The PDK used here is ASAP7 with modified .lib files: the timing, capacitance and power values were changed, while the .lef, .gds and wire RC files are unchanged. All results below are for the modified .lib, and differ from what the original PDK gives.

`config.mk`:
```
export PLATFORM = asap7
export DESIGN_NAME = stack_sequencer_flat
export DESIGN_NICKNAME = d
export VERILOG_FILES = /design/src/rtl/stack_sequencer_if.sv /design/src/rtl/stack_sequencer.sv /design/src/flat_wrapper.sv
export SDC_FILE = /design/constraint.sdc
export NUM_CORES = 1
export LEC_CHECK = 0
export ABC_AREA = 1
export BC_NLDM_LIB_FILES = /design/modified/asap7sc7p5t_AO_RVT_FF_nldm_211120.lib /design/modified/asap7sc7p5t_INVBUF_RVT_FF_nldm_220122.lib /design/modified/asap7sc7p5t_OA_RVT_FF_nldm_211120.lib /design/modified/asap7sc7p5t_SIMPLE_RVT_FF_nldm_211120.lib /design/modified/asap7sc7p5t_SEQ_RVT_FF_nldm_220123.lib
export BUFFER_PORTS_ARGS = -buffer_cell BUFx4_ASAP7_75t_R
export CORE_UTILIZATION = 55
export CORNER = BC
export DETAILED_ROUTE_END_ITERATION = 10
export HOLD_SLACK_MARGIN = 10.0
export PLACE_DENSITY = 0.79
export SYNTH_ARGS = -nofsm -noshare
export SYNTH_HDL_FRONTEND = slang
export SYNTH_SLANG_ARGS = --single-unit
```
`constraint.sdc`:
```
# times in ps, capacitances in fF
create_clock -name clk -period 240 [get_ports clk]
set_clock_uncertainty 5 [all_clocks]
set_input_delay 48 -clock clk [delete_from_list [all_inputs] [get_ports clk]]
set_output_delay 48 -clock clk [all_outputs]
set_load 5 [all_outputs]
```
`src/rtl/stack_sequencer_if.sv`:
```
// Request, stack-unit and PC/flags handoff signals of the stack sequencer.
interface stack_sequencer_if;
  logic       call_req;
  logic       ret_req;
  logic       int_req;
  logic       reti_req;
  logic [7:0] call_target;
  logic [7:0] current_pc;
  logic [7:0] flags_in;
  logic       stack_full;
  logic       stack_empty;
  logic [7:0] pop_data;
  logic       pop_valid;
  logic       push_enable;
  logic       pop_enable;
  logic [7:0] push_data;
  logic       busy;
  logic       done;
  logic       pc_load;
  logic [7:0] pc_value;
  logic       flags_load;
  logic [7:0] flags_value;
  logic       fault;
  logic [1:0] fault_code;

  // Requester and stack-unit side.
  modport master (
    output call_req, ret_req, int_req, reti_req, call_target, current_pc, flags_in,
    output stack_full, stack_empty, pop_data, pop_valid,
    input  push_enable, pop_enable, push_data, busy, done, pc_load, pc_value,
    input  flags_load, flags_value, fault, fault_code
  );

  // Sequencer side.
  modport slave (
    input  call_req, ret_req, int_req, reti_req, call_target, current_pc, flags_in,
    input  stack_full, stack_empty, pop_data, pop_valid,
    output push_enable, pop_enable, push_data, busy, done, pc_load, pc_value,
    output flags_load, flags_value, fault, fault_code
  );
endinterface

```
`src/rtl/stack_sequencer.sv`:
```
// Turns CALL/RET/interrupt/RETI requests into push/pop strobes for the stack
// unit, collects popped bytes and hands the CPU a PC (and flags) to load.
// Overflow, underflow and missing pop responses end the sequence with a fault.
module stack_sequencer #(
  parameter logic [7:0]  INT_VECTOR  = 8'hF0,
  parameter int unsigned RET_OFFSET  = 1,
  parameter int unsigned POP_TIMEOUT = 4
) (
  input  logic             clk,
  input  logic             rst,
  stack_sequencer_if.slave bus
);
  localparam int unsigned   CW        = (POP_TIMEOUT > 2) ? $clog2(POP_TIMEOUT) : 1;
  localparam logic [CW-1:0] WAIT_LAST = CW'(POP_TIMEOUT - 1);
  localparam logic [7:0]    RET_ADD   = 8'(RET_OFFSET);

  typedef enum logic [3:0] {
    IDLE, PUSH_A, PUSH_B, POP_A, WAIT_A, POP_B, WAIT_B, FINISH, FAULT
  } state_t;

  typedef enum logic [1:0] {OP_CALL, OP_INT, OP_RET, OP_RETI} op_t;

  state_t        state;
  op_t           op;
  logic [7:0]    addr_q;      // return address to push, or PC popped back
  logic [7:0]    target_q;
  logic [7:0]    flags_q;     // flags to push, or flags popped back
  logic [1:0]    pend_code;
  logic [CW-1:0] wait_cnt;

  logic       push_en_q, pop_en_q, busy_q, done_q, pc_load_q, flags_load_q, fault_q;
  logic [7:0] push_data_q, pc_value_q, flags_value_q;
  logic [1:0] fault_code_q;

  assign bus.push_enable = push_en_q;
  assign bus.pop_enable  = pop_en_q;
  assign bus.push_data   = push_data_q;
  assign bus.busy        = busy_q;
  assign bus.done        = done_q;
  assign bus.pc_load     = pc_load_q;
  assign bus.pc_value    = pc_value_q;
  assign bus.flags_load  = flags_load_q;
  assign bus.flags_value = flags_value_q;
  assign bus.fault       = fault_q;
  assign bus.fault_code  = fault_code_q;

  // Sequencer FSM; every output is registered from the state that decides it,
  // so strobes and busy appear one cycle after that state (busy stays high
  // through the done cycle and drops the cycle after).
  always_ff @(posedge clk or posedge rst) begin
    if (rst) begin
      state         <= IDLE;
      op            <= OP_CALL;
      addr_q        <= '0;
      target_q      <= '0;
      flags_q       <= '0;
      pend_code     <= '0;
      wait_cnt      <= '0;
      push_en_q     <= 1'b0;
      pop_en_q      <= 1'b0;
      push_data_q   <= '0;
      busy_q        <= 1'b0;
      done_q        <= 1'b0;
      pc_load_q     <= 1'b0;
      pc_value_q    <= '0;
      flags_load_q  <= 1'b0;
      flags_value_q <= '0;
      fault_q       <= 1'b0;
      fault_code_q  <= '0;
    end else begin
      push_en_q    <= 1'b0;
      pop_en_q     <= 1'b0;
      done_q       <= 1'b0;
      pc_load_q    <= 1'b0;
      flags_load_q <= 1'b0;
      fault_q      <= 1'b0;
      busy_q       <= (state != IDLE);
      case (state)
        IDLE: begin
          if (bus.int_req || bus.call_req || bus.ret_req || bus.reti_req) begin
            addr_q       <= bus.int_req ? bus.current_pc : bus.current_pc + RET_ADD;
            target_q     <= bus.call_target;
            flags_q      <= bus.flags_in;
            pend_code    <= '0;
            fault_code_q <= '0;
            if (bus.int_req) begin
              op    <= OP_INT;
              state <= PUSH_A;
            end else if (bus.call_req) begin
              op    <= OP_CALL;
              state <= PUSH_A;
            end else if (bus.ret_req) begin
              op    <= OP_RET;
              state <= POP_A;
            end else begin
              op    <= OP_RETI;
              state <= POP_A;
            end
          end
        end
        PUSH_A, PUSH_B: begin
          if (bus.stack_full) begin
            pend_code <= 2'd1;
            state     <= FAULT;
          end else begin
            push_en_q   <= 1'b1;
            push_data_q <= (state == PUSH_A) ? addr_q : flags_q;
            state       <= (state == PUSH_A && op == OP_INT) ? PUSH_B : FINISH;
          end
        end
        POP_A, POP_B: begin
          if (bus.stack_empty) begin
            pend_code <= 2'd2;
            state     <= FAULT;
          end else begin
            pop_en_q <= 1'b1;
            wait_cnt <= '0;
            state    <= (state == POP_A) ? WAIT_A : WAIT_B;
          end
        end
        WAIT_A, WAIT_B: begin
          if (bus.pop_valid) begin
            // RETI pops flags first (pushed last on interrupt entry), then PC.
            if (state == WAIT_A && op == OP_RETI) begin
              flags_q <= bus.pop_data;
              state   <= POP_B;
            end else begin
              addr_q <= bus.pop_data;
              state  <= FINISH;
            end
          end else if (wait_cnt == WAIT_LAST) begin
            pend_code <= 2'd3;
            state     <= FAULT;
          end else begin
            wait_cnt <= wait_cnt + CW'(1);
          end
        end
        FINISH: begin
          done_q    <= 1'b1;
          pc_load_q <= 1'b1;
          case (op)
            OP_CALL: pc_value_q <= target_q;
            OP_INT:  pc_value_q <= INT_VECTOR;
            default: pc_value_q <= addr_q;
          endcase
          if (op == OP_RETI) begin
            flags_load_q  <= 1'b1;
            flags_value_q <= flags_q;
          end
          state <= IDLE;
        end
        FAULT: begin
          done_q       <= 1'b1;
          fault_q      <= 1'b1;
          fault_code_q <= pend_code;
          state        <= IDLE;
        end
        default: state <= IDLE;
      endcase
    end
  end
endmodule

```
`src/flat_wrapper.sv`:
```
// flat-port wrapper written by rule: the top's interface ports become plain ports
module stack_sequencer_flat 
#(
  parameter logic [7:0]  INT_VECTOR  = 8'hF0,
  parameter int unsigned RET_OFFSET  = 1,
  parameter int unsigned POP_TIMEOUT = 4
)
  (clk, rst, bus_call_req, bus_ret_req, bus_int_req, bus_reti_req, bus_call_target, bus_current_pc, bus_flags_in, bus_stack_full, bus_stack_empty, bus_pop_data, bus_pop_valid, bus_push_enable, bus_pop_enable, bus_push_data, bus_busy, bus_done, bus_pc_load, bus_pc_value, bus_flags_load, bus_flags_value, bus_fault, bus_fault_code);
  stack_sequencer_if bus_i ();
  input  logic clk;
  input  logic rst;
  input wire logic [$bits(bus_i.call_req)-1:0] bus_call_req;
  input wire logic [$bits(bus_i.ret_req)-1:0] bus_ret_req;
  input wire logic [$bits(bus_i.int_req)-1:0] bus_int_req;
  input wire logic [$bits(bus_i.reti_req)-1:0] bus_reti_req;
  input wire logic [$bits(bus_i.call_target)-1:0] bus_call_target;
  input wire logic [$bits(bus_i.current_pc)-1:0] bus_current_pc;
  input wire logic [$bits(bus_i.flags_in)-1:0] bus_flags_in;
  input wire logic [$bits(bus_i.stack_full)-1:0] bus_stack_full;
  input wire logic [$bits(bus_i.stack_empty)-1:0] bus_stack_empty;
  input wire logic [$bits(bus_i.pop_data)-1:0] bus_pop_data;
  input wire logic [$bits(bus_i.pop_valid)-1:0] bus_pop_valid;
  output wire logic [$bits(bus_i.push_enable)-1:0] bus_push_enable;
  output wire logic [$bits(bus_i.pop_enable)-1:0] bus_pop_enable;
  output wire logic [$bits(bus_i.push_data)-1:0] bus_push_data;
  output wire logic [$bits(bus_i.busy)-1:0] bus_busy;
  output wire logic [$bits(bus_i.done)-1:0] bus_done;
  output wire logic [$bits(bus_i.pc_load)-1:0] bus_pc_load;
  output wire logic [$bits(bus_i.pc_value)-1:0] bus_pc_value;
  output wire logic [$bits(bus_i.flags_load)-1:0] bus_flags_load;
  output wire logic [$bits(bus_i.flags_value)-1:0] bus_flags_value;
  output wire logic [$bits(bus_i.fault)-1:0] bus_fault;
  output wire logic [$bits(bus_i.fault_code)-1:0] bus_fault_code;
  assign bus_i.call_req = bus_call_req;
  assign bus_i.ret_req = bus_ret_req;
  assign bus_i.int_req = bus_int_req;
  assign bus_i.reti_req = bus_reti_req;
  assign bus_i.call_target = bus_call_target;
  assign bus_i.current_pc = bus_current_pc;
  assign bus_i.flags_in = bus_flags_in;
  assign bus_i.stack_full = bus_stack_full;
  assign bus_i.stack_empty = bus_stack_empty;
  assign bus_i.pop_data = bus_pop_data;
  assign bus_i.pop_valid = bus_pop_valid;
  assign bus_push_enable = bus_i.push_enable;
  assign bus_pop_enable = bus_i.pop_enable;
  assign bus_push_data = bus_i.push_data;
  assign bus_busy = bus_i.busy;
  assign bus_done = bus_i.done;
  assign bus_pc_load = bus_i.pc_load;
  assign bus_pc_value = bus_i.pc_value;
  assign bus_flags_load = bus_i.flags_load;
  assign bus_flags_value = bus_i.flags_value;
  assign bus_fault = bus_i.fault;
  assign bus_fault_code = bus_i.fault_code;
  stack_sequencer #(.INT_VECTOR(INT_VECTOR), .RET_OFFSET(RET_OFFSET), .POP_TIMEOUT(POP_TIMEOUT)) u_core (.clk(clk), .rst(rst), .bus(bus_i));
endmodule
```
`asap7_excerpts/config.mk`:
```
# Excerpt of asap7/config.mk
# A value set with ?= is a default, which the design's own settings replace.
export DONT_USE_CELLS          = *x1p*_ASAP7* *xp*_ASAP7*
export DONT_USE_CELLS          += SDF* ICG*
export IO_PLACER_H             ?= M4
export IO_PLACER_V             ?= M5
export MIN_ROUTING_LAYER       ?= M2
export MIN_CLK_ROUTING_LAYER   ?= M4
export MAX_ROUTING_LAYER       ?= M7
```
`asap7_excerpts/tech.lef`:
```
# Excerpt of asap7/lef/asap7_tech_1x_201209.lef
LAYER M1
  TYPE ROUTING ;
  DIRECTION VERTICAL ;
  PITCH 0.036 ;
  WIDTH 0.018 ;
END M1
LAYER M2
  TYPE ROUTING ;
  DIRECTION HORIZONTAL ;
  WIDTH 0.018 ;
  PITCH 0.045 0.036 ;
END M2
LAYER M3
  TYPE ROUTING ;
  DIRECTION VERTICAL ;
  PITCH 0.036 ;
  WIDTH 0.018 ;
END M3
LAYER M4
  TYPE ROUTING ;
  DIRECTION HORIZONTAL ;
  PITCH 0.048 ;
  WIDTH 0.024 ;
END M4
LAYER M5
  TYPE ROUTING ;
  DIRECTION VERTICAL ;
  PITCH 0.048 ;
  WIDTH 0.024 ;
END M5
LAYER M6
  TYPE ROUTING ;
  DIRECTION HORIZONTAL ;
  PITCH 0.064 ;
  WIDTH 0.032 ;
END M6
LAYER M7
  TYPE ROUTING ;
  DIRECTION VERTICAL ;
  PITCH 0.064 ;
  WIDTH 0.032 ;
  TYPE ROUTING ;
  DIRECTION VERTICAL ;
END M7
# Excerpt of asap7/lef/asap7sc7p5t_28_R_1x_220121a.lef
SITE asap7sc7p5t
  CLASS CORE ;
  SIZE 0.054 BY 0.270 ;
END asap7sc7p5t
```
`asap7_excerpts/setRC.tcl`:
```
# Excerpt of asap7/setRC.tcl
# Resistance in kohm and capacitance in fF, per um of wire. Final timing uses extracted values instead.
set_layer_rc -layer M2 -resistance 4.62311E-02 -capacitance 1.84542E-01
set_layer_rc -layer M3 -resistance 3.63251E-02 -capacitance 1.53955E-01
set_layer_rc -layer M4 -resistance 2.03083E-02 -capacitance 1.89434E-01
set_layer_rc -layer M5 -resistance 1.93005E-02 -capacitance 1.71593E-01
set_layer_rc -layer M6 -resistance 1.18619E-02 -capacitance 1.76146E-01
set_layer_rc -layer M7 -resistance 1.25311E-02 -capacitance 1.47030E-01
set_wire_rc -signal -resistance 3.23151E-02 -capacitance 1.73323E-01
set_wire_rc -clock -resistance 5.13971E-02 -capacitance 1.44549E-01
```
`asap7_excerpts/modified/cells.lib`:
```
/* modified .lib: these are not the original PDK's values */
/* An excerpt, not the whole library; the values are the modified ones that the flow read. Cells:
   for some kinds of gate, the type with the most instances after synthesis of the first run. It
   also covers part of the worst setup path after synthesis of the first run. Delay tables are given
   for some arcs of that path, cut to the rows and columns near its slews and loads. The other
   tables are samples, cut to their first index points. All files have the units and conditions of
   the first. Everything else is left out. */
/* /design/modified/asap7sc7p5t_AO_RVT_FF_nldm_211120.lib (modified) */
library (asap7sc7p5t_AO_RVT_FF_nldm_211120) {
  delay_model : table_lookup;
  capacitive_load_unit (1,ff);
  leakage_power_unit : "1pW";
  time_unit : "1ps";
  voltage_unit : "1V";
  nom_voltage : 0.77;
  lu_table_template (delay_template_7x7_x1) {
    variable_1 : input_net_transition;
    variable_2 : total_output_net_capacitance;
  }
  power_lut_template (power_template_7x7_x1) {
    variable_1 : input_transition_time;
    variable_2 : total_output_net_capacitance;
  }
  cell (AOI21x1_ASAP7_75t_R) {
    area : 0.11664;
    leakage_power () {
      value : 80.7926;
    }
    pin (Y) {
      direction : output;
      function : "(!A1 * !B) + (!A2 * !B)";
      timing () {
        related_pin : "A1";
        timing_sense : negative_unate;
        timing_type : combinational;
        cell_rise (delay_template_7x7_x1) {
          index_1 ("5, 10");
          index_2 ("0.36, 0.72, 1.44");
          values ( \
            "6.26655, 7.35459, 9.42769", \
            "7.25377, 8.46334, 10.5723" \
          );
        }
      }
      internal_power () {
        related_pin : "B";
        when : "(!A1 * !A2)";
        rise_power (power_template_7x7_x1) {
          index_1 ("5, 10, 20");
          index_2 ("0.36, 0.72, 1.44");
          values ( \
            "0.30856, 0.313103, 0.317824", \
            "0.303367, 0.305888, 0.310334", \
            "0.3074, 0.308302, 0.309919" \
          );
        }
      }
    }
    pin (A1) {
      direction : input;
      capacitance : 1.1778;
      rise_capacitance : 1.16212;
      fall_capacitance : 1.1778;
    }
    pin (A2) {
      direction : input;
      capacitance : 1.03528;
      rise_capacitance : 1.0344;
      fall_capacitance : 1.03528;
    }
    pin (B) {
      direction : input;
      capacitance : 1.17954;
      rise_capacitance : 1.17954;
      fall_capacitance : 1.17717;
    }
  }
}
/* /design/modified/asap7sc7p5t_INVBUF_RVT_FF_nldm_220122.lib (modified) */
library (asap7sc7p5t_INVBUF_RVT_FF_nldm_211120) {
  lu_table_template (delay_template_7x7_x1) {
    variable_1 : input_net_transition;
    variable_2 : total_output_net_capacitance;
  }
  cell (BUFx2_ASAP7_75t_R) {
    area : 0.0729;
    leakage_power () {
      value : 80.0203;
    }
    pin (Y) {
      direction : output;
      function : "A";
    }
    pin (A) {
      direction : input;
      capacitance : 0.617435;
      rise_capacitance : 0.617435;
      fall_capacitance : 0.617075;
    }
  }
  cell (BUFx3_ASAP7_75t_R) {
    area : 0.08748;
    pin (Y) {
      direction : output;
      function : "A";
      timing () {
        related_pin : "A";
        timing_sense : positive_unate;
        timing_type : combinational;
        cell_rise (delay_template_7x7_x1) {
          index_1 ("5, 10");
          index_2 ("5.76, 11.52");
          values ( \
            "19.5639, 25.9947", \
            "21.3739, 27.7955" \
          );
        }
      }
    }
    pin (A) {
      direction : input;
      capacitance : 0.742059;
      rise_capacitance : 0.741902;
      fall_capacitance : 0.742059;
    }
  }
  cell (INVx1_ASAP7_75t_R) {
    area : 0.04374;
    leakage_power () {
      value : 27.3976;
    }
    pin (Y) {
      direction : output;
      function : "!A";
      timing () {
        related_pin : "A";
        timing_sense : negative_unate;
        timing_type : combinational;
        cell_rise (delay_template_7x7_x1) {
          index_1 ("5, 10, 20");
          index_2 ("0.72, 1.44");
          values ( \
            "4.58177, 6.32393", \
            "5.88563, 7.80744", \
            "7.73084, 10.2836" \
          );
        }
      }
    }
    pin (A) {
      direction : input;
      capacitance : 0.711065;
      rise_capacitance : 0.711025;
      fall_capacitance : 0.711065;
    }
  }
}
/* /design/modified/asap7sc7p5t_OA_RVT_FF_nldm_211120.lib (modified) */
library (asap7sc7p5t_OA_RVT_FF_nldm_211120) {
  lu_table_template (delay_template_7x7_x1) {
    variable_1 : input_net_transition;
    variable_2 : total_output_net_capacitance;
  }
  cell (OA21x2_ASAP7_75t_R) {
    area : 0.10206;
    leakage_power () {
      value : 76.9554;
    }
    pin (Y) {
      direction : output;
      function : "(A1 * B) + (A2 * B)";
      timing () {
        related_pin : "A1";
        timing_sense : positive_unate;
        timing_type : combinational;
        cell_rise (delay_template_7x7_x1) {
          index_1 ("5, 10");
          index_2 ("1.44, 2.88");
          values ( \
            "26.195, 30.4333", \
            "28.6426, 32.8819" \
          );
        }
      }
    }
    pin (A1) {
      direction : input;
      capacitance : 0.649275;
      rise_capacitance : 0.640626;
      fall_capacitance : 0.649275;
    }
    pin (A2) {
      direction : input;
      capacitance : 0.680915;
      rise_capacitance : 0.680915;
      fall_capacitance : 0.680842;
    }
    pin (B) {
      direction : input;
      capacitance : 0.668137;
      rise_capacitance : 0.668137;
      fall_capacitance : 0.660715;
    }
  }
}
/* /design/modified/asap7sc7p5t_SIMPLE_RVT_FF_nldm_211120.lib (modified) */
library (asap7sc7p5t_SIMPLE_RVT_FF_nldm_250407) {
  lu_table_template (delay_template_7x7) {
    variable_1 : input_net_transition;
    variable_2 : total_output_net_capacitance;
  }
  power_lut_template (power_template_7x7) {
    variable_1 : input_transition_time;
    variable_2 : total_output_net_capacitance;
  }
  cell (AND3x1_ASAP7_75t_R) {
    area : 0.08748;
    cell_leakage_power : 34.1756;
    leakage_power () {
      value : 34.1756;
    }
    pin (Y) {
      direction : output;
      function : "(A * B * C)";
      timing () {
        related_pin : "A";
        timing_sense : positive_unate;
        timing_type : combinational;
        cell_rise (delay_template_7x7) {
          index_1 ("20, 40, 80");
          index_2 ("1.44, 2.88, 5.76, 11.52");
          values ( \
            "21.3291, 25.5633, 33.1651, 47.678", \
            "24.5964, 28.9398, 36.6955, 51.2689", \
            "29.215, 33.5125, 41.2442, 55.9633" \
          );
        }
      }
    }
    pin (A) {
      direction : input;
      capacitance : 0.496525;
      rise_capacitance : 0.495841;
      fall_capacitance : 0.496525;
    }
    pin (B) {
      direction : input;
      capacitance : 0.46546;
      rise_capacitance : 0.46546;
      fall_capacitance : 0.45697;
    }
    pin (C) {
      direction : input;
      capacitance : 0.490517;
      rise_capacitance : 0.490517;
      fall_capacitance : 0.481443;
    }
  }
  cell (NAND2x1_ASAP7_75t_R) {
    area : 0.08748;
    cell_leakage_power : 72.2926;
    leakage_power () {
      value : 72.2926;
    }
    pin (Y) {
      direction : output;
      function : "(!A) + (!B)";
      timing () {
        related_pin : "B";
        timing_sense : negative_unate;
        timing_type : combinational;
        cell_fall (delay_template_7x7) {
          index_1 ("10, 20, 40");
          index_2 ("0.72, 1.44, 2.88, 5.76");
          values ( \
            "9.88121, 12.7945, 17.5956, 26.8947", \
            "11.9671, 15.8343, 21.9798, 31.7607", \
            "14.332, 19.5219, 27.6509, 40.3361" \
          );
        }
      }
    }
    pin (A) {
      direction : input;
      capacitance : 0.873974;
      rise_capacitance : 0.873974;
      fall_capacitance : 0.846701;
    }
    pin (B) {
      direction : input;
      capacitance : 0.875246;
      rise_capacitance : 0.873941;
      fall_capacitance : 0.875246;
    }
  }
  cell (NAND2x2_ASAP7_75t_R) {
    area : 0.1458;
    pin (Y) {
      direction : output;
      function : "(!A) + (!B)";
      timing () {
        related_pin : "A";
        timing_sense : negative_unate;
        timing_type : combinational;
        cell_rise (delay_template_7x7) {
          index_1 ("10, 20, 40, 80");
          index_2 ("1.44, 2.88");
          values ( \
            "14.8643, 18.0918", \
            "19.4381, 23.3013", \
            "26.0401, 31.0085", \
            "35.7449, 42.2142" \
          );
        }
      }
    }
    pin (A) {
      direction : input;
      capacitance : 1.70026;
      rise_capacitance : 1.70026;
      fall_capacitance : 1.64931;
    }
    pin (B) {
      direction : input;
      capacitance : 1.79963;
      rise_capacitance : 1.79654;
      fall_capacitance : 1.79963;
    }
  }
  cell (NOR2x1_ASAP7_75t_R) {
    area : 0.08748;
    cell_leakage_power : 28.4412;
    leakage_power () {
      value : 28.4412;
    }
    pin (Y) {
      direction : output;
      function : "(!A * !B)";
      timing () {
        related_pin : "A";
        timing_sense : negative_unate;
        timing_type : combinational;
        cell_rise (delay_template_7x7) {
          index_1 ("5, 10, 20");
          index_2 ("0.72, 1.44");
          values ( \
            "7.2763, 9.30214", \
            "8.58328, 10.6738", \
            "10.2671, 12.7595" \
          );
        }
      }
      internal_power () {
        related_pin : "B";
        rise_power (power_template_7x7) {
          index_1 ("5, 10, 20");
          index_2 ("0.72, 1.44");
          values ( \
            "0.571121, 0.58432", \
            "0.556447, 0.567393", \
            "0.553854, 0.559408" \
          );
        }
      }
    }
    pin (A) {
      direction : input;
      capacitance : 1.01318;
      rise_capacitance : 0.979058;
      fall_capacitance : 1.01318;
    }
    pin (B) {
      direction : input;
      capacitance : 1.0269;
      rise_capacitance : 1.0269;
      fall_capacitance : 1.02507;
    }
  }
  cell (OR3x1_ASAP7_75t_R) {
    area : 0.08748;
    cell_leakage_power : 72.8067;
    leakage_power () {
      value : 72.8067;
    }
    pin (Y) {
      direction : output;
      function : "(A) + (B) + (C)";
      timing () {
        related_pin : "A";
        timing_sense : positive_unate;
        timing_type : combinational;
        cell_rise (delay_template_7x7) {
          index_1 ("5, 10, 20");
          index_2 ("0.72, 1.44");
          values ( \
            "10.8842, 13.152", \
            "12.4175, 14.6882", \
            "14.5118, 16.8152" \
          );
        }
      }
    }
    pin (A) {
      direction : input;
      capacitance : 0.496808;
      rise_capacitance : 0.496808;
      fall_capacitance : 0.495875;
    }
    pin (B) {
      direction : input;
      capacitance : 0.466022;
      rise_capacitance : 0.45711;
      fall_capacitance : 0.466022;
    }
    pin (C) {
      direction : input;
      capacitance : 0.491164;
      rise_capacitance : 0.481204;
      fall_capacitance : 0.491164;
    }
  }
  cell (TIEHIx1_ASAP7_75t_R) {
    area : 0.04374;
    cell_leakage_power : 0.752416;
    leakage_power () {
      value : 0.752416;
    }
    pin (H) {
      direction : output;
      function : "1";
    }
  }
  cell (XOR2x2_ASAP7_75t_R) {
    area : 0.16038;
    cell_leakage_power : 141.948;
    leakage_power () {
      value : 141.948;
    }
    pin (Y) {
      direction : output;
      function : "(A * !B) + (!A * B)";
      timing () {
        related_pin : "A";
        timing_sense : non_unate;
        timing_type : combinational;
        cell_rise (delay_template_7x7) {
          index_1 ("5, 10");
          index_2 ("1.44, 2.88, 5.76");
          values ( \
            "38.0229, 42.2783, 49.5223", \
            "40.4381, 44.7003, 51.9429" \
          );
        }
      }
    }
    pin (A) {
      direction : input;
      capacitance : 1.15516;
      rise_capacitance : 1.06571;
      fall_capacitance : 1.15516;
    }
    pin (B) {
      direction : input;
      capacitance : 1.25482;
      rise_capacitance : 1.25482;
      fall_capacitance : 1.24723;
    }
  }
}
/* /design/modified/asap7sc7p5t_SEQ_RVT_FF_nldm_220123.lib (modified) */
library (asap7sc7p5t_SEQ_RVT_FF_nldm_220123) {
  lu_table_template (delay_template_7x7) {
    variable_1 : input_net_transition;
    variable_2 : total_output_net_capacitance;
  }
  power_lut_template (passive_power_template_7x1) {
    variable_1 : input_transition_time;
  }
  cell (DFFASRHQNx1_ASAP7_75t_R) {
    area : 0.37908;
    leakage_power () {
      value : 127.75;
    }
    pin (QN) {
      direction : output;
      function : "IQN";
      timing () {
        related_pin : "CLK";
        timing_sense : non_unate;
        timing_type : rising_edge;
        cell_fall (delay_template_7x7) {
          index_1 ("5, 10");
          index_2 ("2.88, 5.76");
          values ( \
            "44.4188, 53.5704", \
            "45.8798, 55.0287" \
          );
        }
      }
    }
    pin (CLK) {
      direction : input;
      capacitance : 0.483026;
      rise_capacitance : 0.483026;
      fall_capacitance : 0.48284;
      internal_power () {
        when : "(!D * !RESETN * !SETN * !QN)";
        rise_power (passive_power_template_7x1) {
          index_1 ("5, 10, 20");
          values ( \
            "0.36126, 0.356033, 0.35097" \
          );
        }
      }
    }
    pin (D) {
      direction : input;
      capacitance : 0.598492;
      rise_capacitance : 0.598492;
      fall_capacitance : 0.595691;
    }
    pin (RESETN) {
      direction : input;
      capacitance : 0.770793;
      rise_capacitance : 0.770793;
      fall_capacitance : 0.768291;
    }
    pin (SETN) {
      direction : input;
      capacitance : 1.11788;
      rise_capacitance : 1.11563;
      fall_capacitance : 1.11788;
    }
    ff (IQN,IQNN) {
      clear : "!SETN";
      clocked_on : "CLK";
      next_state : "!D";
      preset : "!RESETN";
    }
  }
}
```
Results with the modified .lib:
### Yosys cells after proc, flatten, opt, wreduce, memory -nomap -nowiden

Cells that the tools add are included.
W data, S select, Z words.

* bits in registers: 67
* input bits: 41
* output and inout bits: 33
* word-level logic and storage cells: 113

* add/sub/neg operators: 2
* eq/ne operators: 22
* muxes and demuxes: 45
* bitwise operators: 1
* reduce and logical (&&, ||, !) cells: 25

Operators with widths (number)
* $mux W8: 8
* $pmux W8 S2: 3
* $mux W2: 13
* $mux W4: 6
* $eq A4 B3 Y1 const B: 4
* $pmux W4 S4: 1
* $ne A2 B2 Y1 const B: 7
* $reduce_and A4 Y1: 3
* $mux W1: 10
* $reduce_and A2 Y1: 5
* $add A8 B1 Y8 const B: 1
* $eq A4 B2 Y1 const B: 2
* $pmux W2 S2: 2
* $pmux W2 S4: 1
* $reduce_bool A4 Y1: 2
* $reduce_or A2 Y1: 4
* $ne A2 B1 Y1 const B: 3
* $reduce_and A6 Y1: 1
* $reduce_bool A2 Y1: 3
* $eq A2 B2 Y1 const B: 2
* $eq A4 B1 Y1 const B: 1
* $eq A4 B4 Y1 const B: 1
* $logic_not A4 Y1: 1
* $logic_or A1 B1 Y1: 3
* 7 further kinds: 8

### Depth between registers and ports, before layout

Gate-level depths: netlist of the first run.

* word-level depth: 5
* mapped depth: 10
* mapped depth without buffers: 9

### Least setup slack after synthesis of the first run

OpenSTA, ideal clock, no wires.

* path kind: register to register
* start: reg u_core.state[0]
* end: reg u_core.state[2]
* library setup time: 13.8 ps
* data arrival time: 189.1 ps
* data required time: 221.2 ps
* setup slack: 32.1 ps
* cell stages (with the launch flop): 8
* buffers on the path: 1
* clock period less this slack: 207.9 ps
* cells stage by stage: DFFASRHQNx1 > NAND2x2 > AND3x1 > AND2x2 > BUFx3 > NAND2x1 > AND3x1 > INVx1

* word-level cells in the longest chain between the ends: 5
* elaborated cells between the ends (all ways): 17
* those cells by class: 8 x eq/ne; 3 x mux; 6 x reduce/logical

RTL lines
* from (decl): RTL line stack_sequencer.sv:23 `state_t state;`
* from (signal assigned): RTL line stack_sequencer.sv:108 `state <= (state == PUSH_A && op == OP_INT) ? PUSH_B : FINISH;`
* from (signal assigned): RTL line stack_sequencer.sv:118 `state <= (state == POP_A) ? WAIT_A : WAIT_B;`
* $eq A4 B1 Y1: RTL line stack_sequencer.sv:78, stack_sequencer.sv:108
* $logic_and A1 B1 Y1: RTL line stack_sequencer.sv:108
* $mux W3: RTL line stack_sequencer.sv:108
* $mux W4: RTL line stack_sequencer.sv:102 `if (bus.stack_full) begin`
* $pmux W4 S4: RTL line stack_sequencer.sv:78 `case (state)`

Parallel ways exist; a longest one is shown, timed or not.
A chain may end at the register's enable or synchronous reset.

### Final worst setup path of the first run

* start: reg u_core.state[2]
* end: reg u_core.push_data_q[5] (netlist: u_core.bus.push_data[5])

* word-level cells in the longest chain between the ends: 3
* elaborated cells between the ends (all ways): 5
* those cells by class: 2 x eq/ne; 1 x mux; 2 x reduce/logical

RTL lines
* $eq A4 B2 Y1 or $eq A4 B1 Y1 (tied branches): RTL line stack_sequencer.sv:78, stack_sequencer.sv:107
* $reduce_or A2 Y1: RTL line stack_sequencer.sv:78
* $reduce_and A2 Y1 (no line)
* to (signal assigned): RTL line stack_sequencer.sv:107 `push_data_q <= (state == PUSH_A) ? addr_q : flags_q;`
* to (decl): RTL line stack_sequencer.sv:32 `logic [7:0] push_data_q, pc_value_q, flags_value_q;`

Parallel ways exist; a longest one is shown, timed or not.

### Cells and area after synthesis of the first run, for the excerpt's cell types

Instances and area
* INVx1: number 104, area of all instances 4.549 µm²
* DFFASRHQNx1: number 67, area of all instances 25.398 µm²
* NOR2x1: number 53, area of all instances 4.636 µm²
* AND3x1: number 50, area of all instances 4.374 µm²
* AOI21x1: number 47, area of all instances 5.482 µm²
* BUFx2: number 10, area of all instances 0.729 µm²
* OA21x2: number 8, area of all instances 0.816 µm²
* BUFx3: number 7, area of all instances 0.612 µm²
* NAND2x1: number 6, area of all instances 0.525 µm²
* NAND2x2: number 2, area of all instances 0.292 µm²
* XOR2x2: number 1, area of all instances 0.160 µm²
* OR3x1: number 1, area of all instances 0.087 µm²
* TIEHIx1: number 1, area of all instances 0.044 µm²
* types not in the excerpt (14): number 85, area of all instances 10.119 µm²
* total: number 442, area of all instances 57.824 µm²

### Cell delays on the worst setup path before layout of the first run

OpenSTA, ideal clock, no wires.

* path kind: register to register
* clock arrival at the launching flip-flop: 0.0 ps

Arcs
* DFFASRHQNx1: arc CLK to QN, transitions rise to fall, input slew 0.0 ps, fanout 7, load 5.66 fF, cell delay 51.8 ps, output arrival 51.8 ps
* NAND2x2: arc A to Y, transitions fall to rise, input slew 38.0 ps, fanout 3, load 2.42 fF, cell delay 28.7 ps, output arrival 80.5 ps
* AND3x1: arc A to Y, transitions rise to rise, input slew 31.1 ps, fanout 4, load 3.53 fF, cell delay 29.2 ps, output arrival 109.6 ps
* AND2x2: arc A to Y, transitions rise to rise, input slew 24.2 ps, fanout 2, load 1.48 fF, cell delay 17.1 ps, output arrival 126.7 ps
* BUFx3: arc A to Y, transitions rise to rise, input slew 8.4 ps, fanout 10, load 10.30 fF, cell delay 25.9 ps, output arrival 152.6 ps
* NAND2x1: arc B to Y, transitions rise to fall, input slew 28.5 ps, fanout 2, load 1.53 fF, cell delay 17.8 ps, output arrival 170.5 ps
* AND3x1: arc A to Y, transitions fall to fall, input slew 23.4 ps, fanout 1, load 0.71 fF, cell delay 14.1 ps, output arrival 184.5 ps
* INVx1: arc A to Y, transitions fall to rise, input slew 6.1 ps, fanout 1, load 0.60 fF, cell delay 4.6 ps, output arrival 189.1 ps

* data arrival time: 189.1 ps
* data required time: 221.2 ps
* setup slack: 32.1 ps

Results with the modified .lib:
==> reports/results.ini, run 1 <==
[routing]
via_per_inst=6.00
drtIter0Drc=74
wl_per_cell_um=1.59
drtAntennaViolNets=0
wl_m4_um=105
drtPass1Iterations=3
wl_m3_um=551
drcViolationCount=0
wirelength_mm=1.07
via_count=4037
m2_length_um=357

[global_route]
grt_start_max_net_pins=27
grt_pass1_vias=3939
track_usage_pct=9.48
grt_pass1_wl_mm=1.83
gr-total-overflow=0

[floorplan]
die_x_um=12.3
core_um2=102
num_rows=37
die_y_um=12.3
ioPinCount=74
dieArea_um2=150
initial_core_util_pct=56.7

[power_and_ir_drop]
p_int_mw=1.53
sw_frac_of_total_pct=43.5
design_power_total_mw=2.70
power_frac_comb_pct=57.6
pwr-share-clk_pct=10.8
p_per_area_nw_per_um2=37400
ir_worst_vdd_mv=11.6
power.net_switching_mw=1.17
p_leak_nw=28.8
p_seq_share_pct=31.6

[place]
io_buffers=73
placed_area_um2=69.5
gp_congestion=0.551
placed_cells=645
dp_hpwl_um=888

[synth]
syn_area_per_cell_um2=0.131
yosysWarnings=1
synth_cell_type_count=27
ys_seq_area_share_pct=43.9
synth_cells=442
synth_seq_cells=67
syn_area_um2=57.8

[clock_tree]
clockBufferDepth=2
worstSkewPairLatency_ps=58
htreeDepth=3
cts-root-buf=BUFx2
numCtsBuffers=9
cts.sinks=67
tritoncts=done
clk_pin_slew_ps=30

[cells_and_area]
finalInstanceArea_um2=72.2
syn_to_final_growth_pct=24.8
diodes=0
regArea_um2=25.4
fillers=548
final_cell_mix=INVx1 (104), BUFx4 (73), DFFASRHQNx1 (67), TIEHIx1 (67), NOR2x1 (53)
fin_nets=635
final_common_cell=INVx1
drive_above_1_share_pct=26.0
multi_input_area_um2=25.7
stdcell_count=673

[sta]
period_needed_ps=231
relSlewSlack_pct=66.0
rsz0062_at_grt=false
finalMaxSlewViolations=0
fin_tns_setup_ps=0
fmax_mhz=4330
worstMarginPinSlew_ps=109
finalCritPeriodShare_pct=96.2
finalHoldViolations=0
finalSetupViolCount=0

[setup_path]
path_class=reg -> reg
worstPathRequired_ps=279
cp_max_fo=16
crit_path_end_kind=register
worstPathArrival_ps=270
worstPathCellList=BUFx3, AND2x2, AND3x1, AND2x2, BUFx3, AOI21x1
worst_setup_path_start_kind=register
critPathSlowestCell=DFFASRHQNx1
cp_slowest_stage_delay_ps=49

[status]
outcome=complete, no violations

[hold_path]
hold_class=in -> async

[job]
cap_viol_max_count=0

-- cells by family (layout without fill, tap and decap cells) --
kind of cell / count (synthesis) / count (layout) / share of synthesized area, %
compound gates: 100 / 100 / 19.4
xor+xnor: 1 / 1 / 0.277
buf+inv: 127 / 218 / 11.5
flops: 67 / 67 / 43.9
other cells: 1 / 67 / 0.0756
simple gates: 146 / 146 / 24.8
-- cell usage after synthesis, drive strengths merged --
cell type | number | area share, %
AND2 | 10 | 1.8
AND3 | 50 | 7.6
AND4 | 4 | 0.71
AO21 | 32 | 4.8
AO31 | 2 | 0.81
AOI21 | 47 | 9.5
AOI22 | 10 | 2.5
AOI221 | 1 | 0.35
BUF | 20 | 3.3
DFFASRHQN | 67 | 44
INV | 107 | 8.3
NAND2 | 8 | 1.4
NOR2 | 71 | 13
NOR3 | 2 | 0.55
OA21 | 8 | 1.4
OR3 | 1 | 0.15
TIEHI | 1 | 0.076
XOR2 | 1 | 0.28
-- routing by layer --
metal  part of all wire [%]  track usage, %
M6                        0               0
M3                       51            19.6
M2                       33            20.3
M7                        0               0
M4                      9.8            2.46
M5                      5.3            4.01
-- worst max-delay path: cells and delay by family, from the launching register on --
family	cells	cell delay, ps
and+or+nand+nor	3	87
buffers and inverters	2	58
DFF	1	49
AOI/OAI and AO/OA	1	10
-- power groups by stage --
stage | sequential [mW] | clock (mW) | combinational, mW
5_1_grt | 0.865 | 0.304 | 1.63
3_5_place_dp | 0.870 | 0 | 1.54
4_1_cts | 0.856 | 0.292 | 1.55
6_report | 0.853 | 0.291 | 1.56
3_3_place_gp | 0.866 | 0 | 1.53
2_1_floorplan | 0.857 | 0 | 1.33
-- layout make-up --
class                           count  share of cell area, %
Timing Repair Buffer               95                   13.0
Tap cell                           74                   2.99
Multi-Input combinational cell    247                   35.6
Clock buffer                       14                   2.22
Inverter                          107                   6.63
Clock inverter                      2                  0.222
Tie cell                           67                   4.06
Sequential cell                    67                   35.2
-- state kept, by name (all words and copies together), names as in the netlist, 2 cells and up --
| signal | cells |
|---|---|
| u_core.addr_q | 8 |
| u_core.bus.fault_code | 2 |
| u_core.bus.flags_value | 8 |
| u_core.bus.pc_value | 8 |
| u_core.bus.push_data | 8 |
| u_core.flags_q | 8 |
| u_core.op | 2 |
| u_core.pend_code | 2 |
| u_core.state | 4 |
| u_core.target_q | 8 |
| u_core.wait_cnt | 2 |
-- through the flow --
step	utilization [%]	hold slack [ps]	worst slack, ps
6_report	70.8	15.0	9.16
5_1_grt	70.8	13.5	3.42
4_1_cts	70.5	10.5	5.12
3_5_place_dp	68.1	38.3	14.5
3_3_place_gp	68.1	37.3	21.8
2_1_floorplan	-	36.3	32.1
-- final timing paths --
path	startpoint	cells after the start	slack [ps]	end
worst min-delay path	rst	2	15	u_core.bus.push_data[5]$_DFFE_PP0P_
worst max-delay path	u_core.state[2]$_DFFE_PP0P_	6	9	u_core.bus.push_data[5]$_DFFE_PP0P_
worst min register to register	u_core.bus.fault_code[0]$_DFFE_PP0P_	3	39	u_core.bus.fault_code[0]$_DFFE_PP0P_
max in group asynchronous	rst	3	145	u_core.pend_code[1]$_DFFE_PP0P_
min in group clk	bus_stack_empty	3	17	u_core.bus.pop_enable$_DFF_PP0_
worst max register to register	u_core.state[2]$_DFFE_PP0P_	6	9	u_core.bus.push_data[5]$_DFFE_PP0P_
-- timing repair --
| item | 4_1_cts | 5_1_grt |
|---|---|---|
| endpoints found under the hold margin | 9 | 1 |
| endpoints found under the setup margin | 0 | 7 |
| hold buffers | 9 | 1 |
| setup buffers | 0 | 2 |
| gates resized for setup | 0 | 1 |
(Power assumes the default switching activity.)
==> run 2: changes to the inputs <==
--- a/config.mk
+++ b/config.mk
@@ -8,9 +8,11 @@
 export ABC_AREA = 1
 export BC_NLDM_LIB_FILES = /design/modified/asap7sc7p5t_AO_RVT_FF_nldm_211120.lib /design/modified/asap7sc7p5t_INVBUF_RVT_FF_nldm_220122.lib /design/modified/asap7sc7p5t_OA_RVT_FF_nldm_211120.lib /design/modified/asap7sc7p5t_SIMPLE_RVT_FF_nldm_211120.lib /design/modified/asap7sc7p5t_SEQ_RVT_FF_nldm_220123.lib
 export BUFFER_PORTS_ARGS = -buffer_cell BUFx4_ASAP7_75t_R
+export CORE_ASPECT_RATIO = 0.6
 export CORE_UTILIZATION = 55
 export CORNER = BC
 export DETAILED_ROUTE_END_ITERATION = 10
+export GPL_ROUTABILITY_DRIVEN = 0
 export HOLD_SLACK_MARGIN = 10.0
 export PLACE_DENSITY = 0.79
 export SYNTH_ARGS = -nofsm -noshare
Results with the modified .lib:
==> reports/results.ini, run 2 (synthesis gave the netlist of run 1 again) <==
[routing]
wirelength_mm=1.16  ; +8.1%
drcViolationCount=0  ; unchanged
drtIter0Drc=110  ; +49%
wl_m3_um=551  ; unchanged
wl_per_cell_um=1.77  ; +11%
drtPass1Iterations=4  ; +1
m2_length_um=431  ; +21%
wl_m4_um=122  ; +16%
via_count=4110  ; +1.8%
via_per_inst=6.27  ; +4.6%
drtAntennaViolNets=0  ; unchanged

[cells_and_area]
multi_input_area_um2=25.7  ; about the same
syn_to_final_growth_pct=25.4
finalInstanceArea_um2=72.5  ; +0.51%
diodes=0  ; unchanged
regArea_um2=25.4  ; unchanged
fin_nets=633  ; -0.31%
final_common_cell=INVx1
drive_above_1_share_pct=25.6  ; -0.42 points
fillers=551  ; +0.55%
stdcell_count=655  ; -2.7%
final_cell_mix=INVx1 (104), BUFx4 (82), DFFASRHQNx1 (67), TIEHIx1 (67), NOR2x1 (53)

[place]
placed_area_um2=69.2  ; -0.46%
io_buffers=73  ; unchanged
placed_cells=630  ; -2.3%
dp_hpwl_um=934  ; +5.2%

[floorplan]
core_um2=103  ; +1.2%
die_x_um=15.2  ; +24%
dieArea_um2=151  ; +0.90%
ioPinCount=74  ; unchanged
num_rows=29  ; -22%
die_y_um=9.94  ; -19%
initial_core_util_pct=56.0  ; -0.67 points

[power_and_ir_drop]
design_power_total_mw=2.83  ; +4.7%
ir_worst_vdd_mv=8.05  ; -31%
p_leak_nw=29.7  ; +3.1%
p_per_area_nw_per_um2=39000  ; +4.2%

[sta]
period_needed_ps=231  ; +0.0495 ps
worstMarginPinSlew_ps=117  ; +8.46 ps
finalSetupViolCount=0  ; unchanged
rsz0062_at_grt=false
relSlewSlack_pct=63.4  ; -2.6 points
finalCritPeriodShare_pct=96.2  ; about the same
finalMaxSlewViolations=0  ; unchanged
fmax_mhz=4330  ; about the same
finalHoldViolations=0  ; unchanged
fin_tns_setup_ps=0  ; unchanged

[global_route]
track_usage_pct=9.93  ; +0.45 points
grt_start_max_net_pins=20  ; -26%
grt_pass1_wl_mm=1.90  ; +3.3%
gr-total-overflow=0  ; unchanged
grt_pass1_vias=3925  ; -0.36%

[setup_path]
rrSetupSlack_ps=9  ; about the same
crit_path_end_kind=register
r2r-end=u_core.flags_q[5]$_DFFE_PP0P_
worstReg2RegStart=u_core.state[0]$_DFFE_PP0P_
cp_slowest_stage_delay_ps=59  ; +10 ps
cp_max_fo=13  ; -3
critPathSlowestCell=DFFASRHQNx1
worst_setup_path_start_kind=register
worstPathRequired_ps=281  ; +2 ps
worstPathCellList=NAND2x2, INVx1, AND2x4, AND2x4, NOR2x2, AND2x4, NOR2x2, NOR2x2
worstPathArrival_ps=272  ; +2 ps
reg2regPathDepth=8  ; +2
path_class=reg -> reg

[hold_path]
hold_path.startpoint=bus_pop_valid
hold_path_end=u_core.state[1]$_DFFE_PP0P_
hold_depth=3
hold_class=in -> reg

[clock_tree]
tritoncts=done
numCtsBuffers=9  ; unchanged
ctsResizeCount=0  ; unchanged
clockBufferDepth=2  ; unchanged
cts-root-buf=BUFx4
worstSkewPairLatency_ps=59  ; about the same
htreeDepth=3  ; unchanged
clk_pin_slew_ps=21  ; -9 ps
cts.sinks=67  ; unchanged

[status]
outcome=complete, no violations

[job]
cap_viol_max_count=0  ; unchanged

## run 2: where the power goes
part	switching, mW	internal [mW]
Combinational	0.919	0.640
Sequential	0.116	0.742
Clock	0.161	0.249
## run 2: worst max-delay path by stage
stage	start	to	cells past startpoint
after detailed placement	u_core.state[0]$_DFFE_PP0P_	u_core.flags_q[5]$_DFFE_PP0P_	8
after global placement	u_core.state[0]$_DFFE_PP0P_	u_core.flags_q[1]$_DFFE_PP0P_	8
after CTS	u_core.state[0]$_DFFE_PP0P_	u_core.flags_q[5]$_DFFE_PP0P_	8
after floorplan	u_core.state[0]$_DFFE_PP0P_	u_core.state[2]$_DFFE_PP0P_	7
after global routing	u_core.state[0]$_DFFE_PP0P_	u_core.flags_q[2]$_DFFE_PP0P_	8
final	u_core.state[0]$_DFFE_PP0P_	u_core.flags_q[5]$_DFFE_PP0P_	8
## run 2: per-layer routing
layer	share of wire (%)	track usage, %	vias up
M1	-	-	1609
M7	0	0	-
M2	37	23.1	2181
M6	0	0	0
M4	11	3.27	57
M3	48	18.8	263
M5	4.7	3.68	0
## run 2: repair_timing
action                     CTS  global route
setup buffers                0             0
setup endpoints to repair    0             0
hold endpoints to repair     9             0
hold buffers                 9             0
## run 2: cell type report
| type | instances | share of cell area [%] |
|---|---|---|
| Clock inverter | 1 | 0.141 |
| Timing Repair Buffer | 93 | 12.8 |
| Tie cell | 67 | 4.04 |
| Multi-Input combinational cell | 247 | 35.4 |
| Tap cell | 58 | 2.33 |
| Clock buffer | 15 | 3.60 |
| Sequential cell | 67 | 35.0 |
| Inverter | 107 | 6.59 |
## run 2: per-stage QoR
stage / hold slack, ps / setup slack, ps / utilization [%]
after floorplan: 36.3 / 32.1 / -
after global placement: 37.7 / 22.3 / 67.0
after detailed placement: 38.6 / 15.8 / 67.0
after CTS: 11.5 / 12.0 / 70.3
after global routing: 11.1 / 4.39 / 70.3
final: 12.0 / 9.11 / 70.3
## run 2: critical path, delay by kind of cell, from the launching register on
kind                   cells  cell delay [ps]
AND/OR/NAND/NOR            7              137
flip-flops                 1               59
buffers and inverters      1               11
==> run 3: changes to the inputs <==
==> constraint.sdc (replaced) <==
# times in ps, capacitances in fF
create_clock -name clk -period 240 [get_ports clk]
set_clock_uncertainty 5 [all_clocks]
set_input_delay 12 -clock clk [delete_from_list [all_inputs] [get_ports clk]]
set_output_delay 12 -clock clk [all_outputs]
set_load 5 [all_outputs]
Results with the modified .lib:
==> reports/results.ini, run 3 (synthesis gave the netlist of run 1 again) <==
[status]
outcome=complete, no violations

[power_and_ir_drop]
p_per_area_nw_per_um2=36100  ; -7.3%
p_int_mw=1.58  ; -3.2%
pwr-share-clk_pct=10.3  ; -4.2 points
design_power_total_mw=2.80  ; -1.1%
power_frac_comb_pct=59.1  ; +4.0 points
sw_frac_of_total_pct=43.6  ; +1.2 points
p_leak_nw=31.9  ; +7.6%
ir_worst_vdd_mv=8.62  ; +7.1%
p_seq_share_pct=30.6  ; +0.3 points
power.net_switching_mw=1.22  ; +1.8%

[floorplan]
core_um2=103  ; unchanged
die_y_um=9.94  ; unchanged
die_x_um=15.2  ; unchanged
num_rows=29  ; unchanged
dieArea_um2=151  ; unchanged
ioPinCount=74  ; unchanged
initial_core_util_pct=56.0  ; unchanged

[routing]
drcViolationCount=0  ; unchanged
via_count=4508  ; +9.7%
via_per_inst=6.12  ; -2.5%
m2_length_um=449  ; +4.2%
drtPass1Iterations=4  ; unchanged
drtIter0Drc=125  ; +14%
wl_m4_um=135  ; +11%
drtAntennaViolNets=0  ; unchanged
wl_m3_um=604  ; +9.6%
wl_per_cell_um=1.67  ; -5.5%
wirelength_mm=1.23  ; +6.4%

[sta]
finalHoldViolations=0  ; unchanged
period_needed_ps=230  ; -0.547 ps
finalCritPeriodShare_pct=96.0  ; -0.23 points
worstMarginPinSlew_ps=188  ; +71.3 ps
rsz0062_at_grt=false
finalMaxSlewViolations=0  ; unchanged
final.setup.worst_slack_ps=9.66  ; +0.547 ps
relSlewSlack_pct=41.1  ; -22 points
fin_tns_setup_ps=0  ; unchanged
fmax_mhz=4340  ; +0.24%
finalSetupViolCount=0  ; unchanged

[cells_and_area]
final_common_cell=INVx1
drive_above_1_share_pct=34.6  ; +9.0 points
stdcell_count=737  ; +13%
diodes=0  ; unchanged
fin_nets=716  ; +13%
final_cell_mix=INVx1 (104), BUFx2 (95), BUFx4 (82)
finalInstanceArea_um2=77.4  ; +6.8%
syn_to_final_growth_pct=33.9

[place]
dp_hpwl_um=887  ; -5.1%
io_buffers=73  ; unchanged
place_ws_ps=19.1  ; +3.33 ps
placed_area_um2=68.9  ; -0.42%
placed_cells=628  ; -0.32%

[setup_path]
worstPathArrival_ps=271  ; about the same
cp_max_fo=17  ; +4
worst_setup_path_start_kind=register
crit_path_end_kind=register
path_class=reg -> reg
worstPathRequired_ps=280  ; about the same

[clock_tree]
clk_pin_slew_ps=20  ; about the same
tritoncts=done
post-cts-setup-buffer-count=0  ; unchanged
ctsResizeCount=0  ; unchanged
numCtsBuffers=9  ; unchanged
htreeDepth=3  ; unchanged
worstSkewPairLatency_ps=58  ; about the same
clockBufferDepth=2  ; unchanged
cts.sinks=67  ; unchanged
cts-root-buf=BUFx4

[global_route]
grt_start_max_net_pins=68  ; +240%
track_usage_pct=10.7  ; +0.76 points
grt_pass1_vias=4394  ; +12%
grt_pass1_wl_mm=2.05  ; +8.1%
gr-total-overflow=0  ; unchanged

[hold_path]
hold_class=in -> reg

[job]
cap_viol_max_count=0  ; unchanged

-- run 3: cell count changes in the layout (fill, tap and decap cells not counted) --
cell,change
INVx5,-1
BUFx24,-2
INVx4,+2
BUFx8,-2
INVx3,+1
BUFx2,+86
BUFx6f,-2
-- run 3: layout make-up --
cell class / instances / area (um2)
clock buffer: 12 / 1.46
clock inverter: 3 / 0.248
fill: 499 / 25.7
inverter: 107 / 4.78
multi-input combinational: 247 / 25.7
sequential: 67 / 25.4
tap: 58 / 1.69
tie: 67 / 2.93
timing repair buffer: 176 / 15.2
-- run 3: worst paths after layout --
kind / startpoint / endpoint / slack [ps] / cells past startpoint
max: u_core.state[0]$_DFFE_PP0P_ / u_core.state[1]$_DFFE_PP0P_ / 10 / 6
min: bus_stack_full / u_core.state[3]$_DFFE_PP0P_ / 13 / 5
max reg2reg: u_core.state[0]$_DFFE_PP0P_ / u_core.state[1]$_DFFE_PP0P_ / 10 / 6
min reg2reg: u_core.bus.fault_code[1]$_DFFE_PP0P_ / u_core.bus.fault_code[1]$_DFFE_PP0P_ / 38 / 3
max in group asynchronous: rst / u_core.pend_code[1]$_DFFE_PP0P_ / 144 / 6
min in group asynchronous: rst / u_core.bus.pc_value[0]$_DFFE_PP0P_ / 21 / 6
-- run 3: routing by layer --
layer  up-vias  GRT usage [%]  share of wire [%]
M1        1774              -                  -
M2        2380           24.1                 36
M3         290           21.2                 49
M4          64           4.17                 11
M5           0           2.87                3.5
M6           0              0                  0
M7           -              0                  0
-- run 3: power groups by stage --
stage / clock network, mW / registers [mW] / logic, mW
floorplan: 0 / 0.857 / 1.33
global placement: 0 / 0.867 / 1.54
detailed placement: 0 / 0.868 / 1.55
CTS: 0.290 / 0.855 / 1.64
global route: 0.304 / 0.865 / 1.72
finish: 0.289 / 0.856 / 1.65
-- run 3: what timing repair did --
action,4_1_cts,5_1_grt
hold endpoints to repair,111,1
setup endpoints to repair,0,0
hold buffers,93,1
-- run 3: stage by stage --
| stage | utilization (%) | hold slack [ps] |
|---|---|---|
| 6_report | 75.0 | 12.7 |
| 5_1_grt | 75.0 | 10.8 |
| 4_1_cts | 75.0 | 10.9 |
| 3_5_place_dp | 66.7 | 30.9 |
| 3_3_place_gp | 66.7 | 29.9 |
| 2_1_floorplan | - | 7.04 |
-- run 3: worst max-delay path, stage by stage (launching register included) --
cell and delay, ps:
DFFASRHQNx1 56, NAND2x2 30, AND3x1 31, AND2x2 40
AOI221x1 20, BUFx2 23, AOI21x1 9
